==> config.mk <==
export PLATFORM = ihp-sg13g2
export DESIGN_NAME = decode_regfile_sb
export DESIGN_NICKNAME = d
export VERILOG_FILES = /design/src/rtl/decode_regfile_sb.sv
export SDC_FILE = /design/constraint.sdc
export NUM_CORES = 2
export LEC_CHECK = 0
export ABC_AREA = 1
export ABC_CLOCK_PERIOD_IN_PS = 2600
export BUFFER_PORTS_ARGS = -buffer_cell sg13g2_buf_4
export CAP_MARGIN = 0
export CORE_ASPECT_RATIO = 2
export CORE_MARGIN = 22
export CORE_UTILIZATION = 40
export CTS_BUF_LIST = sg13g2_buf_2
export CTS_CLUSTER_DIAMETER = 60
export DETAILED_ROUTE_END_ITERATION = 16
export PLACE_DENSITY = 0.57
export SLEW_MARGIN = 20
export SYNTH_ARGS = -nofsm -noshare
export SYNTH_HDL_FRONTEND = slang
export SYNTH_SLANG_ARGS = --single-unit
==> constraint.sdc <==
create_clock -name clk -period 2.6 [get_ports clk]
set_clock_uncertainty 0.1 [all_clocks]
set_input_delay 0.52 -clock clk [delete_from_list [all_inputs] [get_ports clk]]
set_output_delay 0.52 -clock clk [all_outputs]
set_load 0.02 [all_outputs]
==> src/rtl/decode_regfile_sb.sv <==
// Decode-stage register file with write-to-read bypass and a per-register
// pending scoreboard that stalls decode on long-latency (load) producers.
module decode_regfile_sb #(
    parameter int DATA_W   = 32,
    parameter int NREGS    = 32,
    parameter int AW       = $clog2(NREGS),
    parameter int NRD      = 2,
    parameter int ZERO_REG = 1,
    parameter int BYPASS   = 1,
    parameter int CNT_W    = 16
) (
    input  logic                  clk,
    input  logic                  rst_n,
    input  logic [NRD*AW-1:0]     rd_addr,
    input  logic [NRD-1:0]        rd_src_vld,
    output logic [NRD*DATA_W-1:0] rd_data,
    input  logic                  wr_en,
    input  logic [AW-1:0]         wr_addr,
    input  logic [DATA_W-1:0]     wr_data,
    input  logic                  issue_vld,
    input  logic                  issue_long,
    input  logic [AW-1:0]         issue_dst,
    input  logic                  kill_en,
    input  logic [AW-1:0]         kill_addr,
    output logic                  stall,
    output logic [NREGS-1:0]      pending,
    output logic [CNT_W-1:0]      stall_cnt
);

    localparam bit ZR = (ZERO_REG != 0);
    localparam bit BP = (BYPASS != 0);

    logic [DATA_W-1:0] regs_q [NREGS];
    logic [DATA_W-1:0] regs_d [NREGS];
    logic [NREGS-1:0]  pending_q, pending_d;
    logic [CNT_W-1:0]  stall_cnt_q, stall_cnt_d;

    logic              stall_c;
    logic              do_set;
    logic [AW-1:0]     rd_a;
    logic [DATA_W-1:0] rd_v;
    logic              wr_hit;

    // Read ports and hazard detection; a writeback landing this cycle both
    // forwards its data and releases the hazard when bypass is enabled.
    always_comb begin
        rd_data = '0;
        stall_c = 1'b0;
        rd_a    = '0;
        rd_v    = '0;
        wr_hit  = 1'b0;
        for (int p = 0; p < NRD; p++) begin
            rd_a   = rd_addr[p*AW +: AW];
            wr_hit = wr_en && (wr_addr == rd_a);
            rd_v   = regs_q[rd_a];
            if (BP && wr_hit) begin
                rd_v = wr_data;
            end
            if (ZR && (rd_a == '0)) begin
                rd_v = '0;
            end
            rd_data[p*DATA_W +: DATA_W] = rd_v;
            if (rd_src_vld[p] && pending_q[rd_a] && !(BP && wr_hit)) begin
                stall_c = 1'b1;
            end
        end
    end

    assign do_set = issue_vld && issue_long && !stall_c && !(ZR && (issue_dst == '0));

    always_comb begin
        regs_d      = regs_q;
        pending_d   = pending_q;
        stall_cnt_d = stall_cnt_q;
        for (int r = 0; r < NREGS; r++) begin
            if (wr_en && (wr_addr == AW'(r)) && !(ZR && (r == 0))) begin
                regs_d[r] = wr_data;
            end
        end
        if (wr_en) begin
            pending_d[wr_addr] = 1'b0;
        end
        if (kill_en) begin
            pending_d[kill_addr] = 1'b0;
        end
        // Applied last: a new producer supersedes a same-cycle writeback/kill.
        if (do_set) begin
            pending_d[issue_dst] = 1'b1;
        end
        if (ZR) begin
            pending_d[0] = 1'b0;
        end
        if (stall_c && (stall_cnt_q != '1)) begin
            stall_cnt_d = stall_cnt_q + 1'b1;
        end
    end

    always_ff @(posedge clk or negedge rst_n) begin
        if (!rst_n) begin
            for (int r = 0; r < NREGS; r++) begin
                regs_q[r] <= '0;
            end
            pending_q   <= '0;
            stall_cnt_q <= '0;
        end else begin
            regs_q      <= regs_d;
            pending_q   <= pending_d;
            stall_cnt_q <= stall_cnt_d;
        end
    end

    assign stall     = stall_c;
    assign pending   = pending_q;
    assign stall_cnt = stall_cnt_q;

endmodule
==> impl_metrics.toml <==
[yosys]
synth_compound_area_share_pct = 27.3
synthMuxAreaShare_pct = 0
syn_inst = 7185
synthesis.area_um2 = 103000
syn_nets = 7250
synth_comb_area_leader = "compound AO/OA/AOI/OAI gates"
synth_cell_types = 29
syn_avg_cell_area_um2 = 14.4
synth_xor_xnor_area_share_pct = 0.183
synth_simple_gate_area_share_pct = 15.6
yosysWarnings = 1
synth-seq-area-share_pct = 49.3
ys_seq_elements = 1039

[grt]
grt_util_metal3_pct = 21.0
grt_pass1_vias = 58800
grt.total_usage_pct = 14.8
busiest_layer = "Metal2"
antenna_found_initial = 10
grtUsagemetal4_pct = 2.77
grt_first_pass_wirelength_mm = 504
use_metal2_pct = 37.2
grt_overflow = 0
grt_max_degree = 9

[timing]
worstMarginPinSlew_ns = 0.742
setup_slack_ns = -0.430
maxSlewHeadroom_pct = 70.4
hold_ws_ns = 0.135
slew_violations = 0
fmax_ghz = 0.330
hold_viol = 0
setup_viol = 15
fin_crit_ns = 3.03
fin_crit_sh_pct = 117
drv_fanout = 0
rsz0062_at_grt = "true"

[setup_path]
path_common_cell = "buf_1"
start_kind = "flop"
crit_required_ns = 3.14
crit_path_max_incr_delay_ns = 0.23
critPathKind = "reg2reg"
crit_path_end_kind = "flop"
r2r_slack_ns = -0.43
worst_path_max_delay_cell = "dfrbpq_2"
arrival_ns = 3.57
cp_max_fo = 2

[clocking]
clock-root-buffer = "buf_2"
insertion_delay_ns = 0.83
cts_buffers = 173
clock_sinks = 1039
cts_tree = "done"
cts_htree_levels = 5
clk_path_buf_depth = 4
clkSlewWorstSetupHoldPaths_ns = 0.10

[pwr]
leakage_nw = 8840
ir_worst_vdd_uv = 10900
powerDensity_nw_per_um2 = 307

[routing]
wirelength_mm = 366
final_antenna_net_count = 0
wl_metal2_mm = 172
wl_metal3_mm = 147
drc_errors = 0
viasPerCell = 7.40
drt_iter0_markers = 6596
wl_metal4_mm = 46.5
drt_pass1_iterations = 6
dr_total_vias = 64800
wl_per_cell_um = 41.8

[placed_design]
portBuffers = 176
dp_hpwl_mm = 286
place_ws_ns = -0.432
gp_congestion = 0.571
postPlaceCellArea_um2 = 118000

[die]
die_h_um = 762
taps = 0
num_rows = 189
fp.coreArea_um2 = 257000
initial_core_util_pct = 40.2
fp.dieW_um = 403
dieArea_um2 = 307000
io_pins = 178

[finish]
n_fill_cell = 15100
final_util_pct = 49.7
multi_input_area_um2 = 45800
fin_area_um2 = 127000
syn_to_final_growth_pct = 23.5
diodes = 0
seq_area_um2 = 51100
nets = 8795
drive_gt1_share_pct = 19.1

[job]
maxCapViolCount = 0

[status]
status = "complete, but fails checks"
violations = "negative setup slack"

[min_path]
hold_class = "in2reg"
-- critical path: cells and delay by family (launching register included) --
family,cells,cell delay [ns]
buf+inv,34,2.49
flops,1,0.23
simple gates,1,0.05
compound gates,1,0.05
-- power breakdown --
group	internal (mW)	switching (mW)	total (mW)
Sequential	25.2	1.59	26.8
Clock	1.45	3.94	5.39
Combinational	3.03	3.97	7.00
Total	29.6	9.50	39.1
-- layout make-up --
type	count	area share (%)
inverters	358	1.80
repair buffers	2151	20.8
tie cells	1	0.00569
clock buffers	185	1.32
clock inverters	10	0.0541
flip-flops and latches	1039	40.1
multi-input cells	5006	35.9
-- registers in the layout (all words and copies together), names as in the netlist --
name,cells
stall_cnt,16
regs_q,992
pending,31
-- stage by stage --
step | power [mW] | std cells | setup TNS, ns
after floorplan | 29.9 | 7185 | 0
after global placement | 33.0 | 8236 | -9.72
after detailed placement | 33.2 | 8237 | -10.69
after CTS | 38.2 | 8565 | -1.93
after global routing | 40.4 | 8750 | -11.42
final | 39.1 | 8750 | -1.71
-- path summary, 6_finish.rpt --
path | from | to | cells past startpoint
min in group asynchronous | rst_n | pending[9]$_DFF_PN0_ | 2
worst max-delay path | regs_q[130]$_DFFE_PN0P_ | regs_q[130]$_DFFE_PN0P_ | 36
worst max register to register | regs_q[130]$_DFFE_PN0P_ | regs_q[130]$_DFFE_PN0P_ | 36
max in group asynchronous | rst_n | regs_q[865]$_DFFE_PN0P_ | 6
worst min-delay path | wr_addr[4] | regs_q[635]$_DFFE_PN0P_ | 5
worst min register to register | regs_q[150]$_DFFE_PN0P_ | regs_q[150]$_DFFE_PN0P_ | 2
-- per-layer routing --
metal   vias to the layer above  share of wire, %
Metal5                        -              0.23
Metal4                      120                13
Metal3                     4509                40
Metal2                    31300                47
Metal1                    28800                 -
-- cells in the final DEF, fill, tap and decap left out, types with 29 or more instances in the layout --
cell and instances:
a22oi_1 349, a21o_1 88, nor3_1 50, dfrbpq_1 902, a21oi_2 207, buf_16 72, dlygate4sd3_1 63, inv_4 31
a21oi_1 610, nand2_2 52, buf_8 309, nand3_1 467, buf_2 466, inv_1 248, a221oi_1 65, o21ai_1 1636
dfrbpq_2 137, buf_1 1148, inv_2 86, nand2_1 1353, buf_4 278, nand4_1 29
-- repair_timing --
action / CTS / global route
hold endpoints to repair: 139 / 22
setup buffers: 83 / 186
pin swaps: 140 / 301
resized for setup: 304 / 508
endpoints found under the setup margin: 64 / 65
hold buffers: 55 / 8
-- synthesized netlist by cell type --
library cell | n | area (µm²)
nand3_1 | 467 | 4240
buf_1 | 688 | 4990
buf_16 | 1 | 45.4
nand2b_1 | 16 | 145
nor2_1 | 27 | 196
buf_8 | 3 | 70.8
nand3b_1 | 2 | 25.4
nor3_2 | 3 | 49.0
tielo | 1 | 7.26
a221oi_1 | 65 | 943
and3_1 | 3 | 38.1
nand4_1 | 29 | 316
xnor2_1 | 6 | 87.1
nand2_1 | 1383 | 10000
buf_4 | 11 | 160
nand2_2 | 22 | 240
nor4_1 | 1 | 10.9
inv_1 | 358 | 1950
xor2_1 | 7 | 102
buf_2 | 78 | 708
o21ai_1 | 1636 | 14800
nor3_1 | 63 | 572
and2_1 | 2 | 18.1
a22oi_1 | 349 | 3790
dfrbpq_1 | 1039 | 50900
a21o_1 | 90 | 1140
a21oi_1 | 817 | 7410
nor4_2 | 1 | 21.8
nor2b_1 | 17 | 154
-- logic make-up after synthesis --
logic type / count (synthesis)
other cells: 1
compound gates: 2957
simple gates: 2036
xor+xnor: 13
flops: 1039
buf+inv: 1139
No activity file was read; power rests on OpenSTA's default activity.
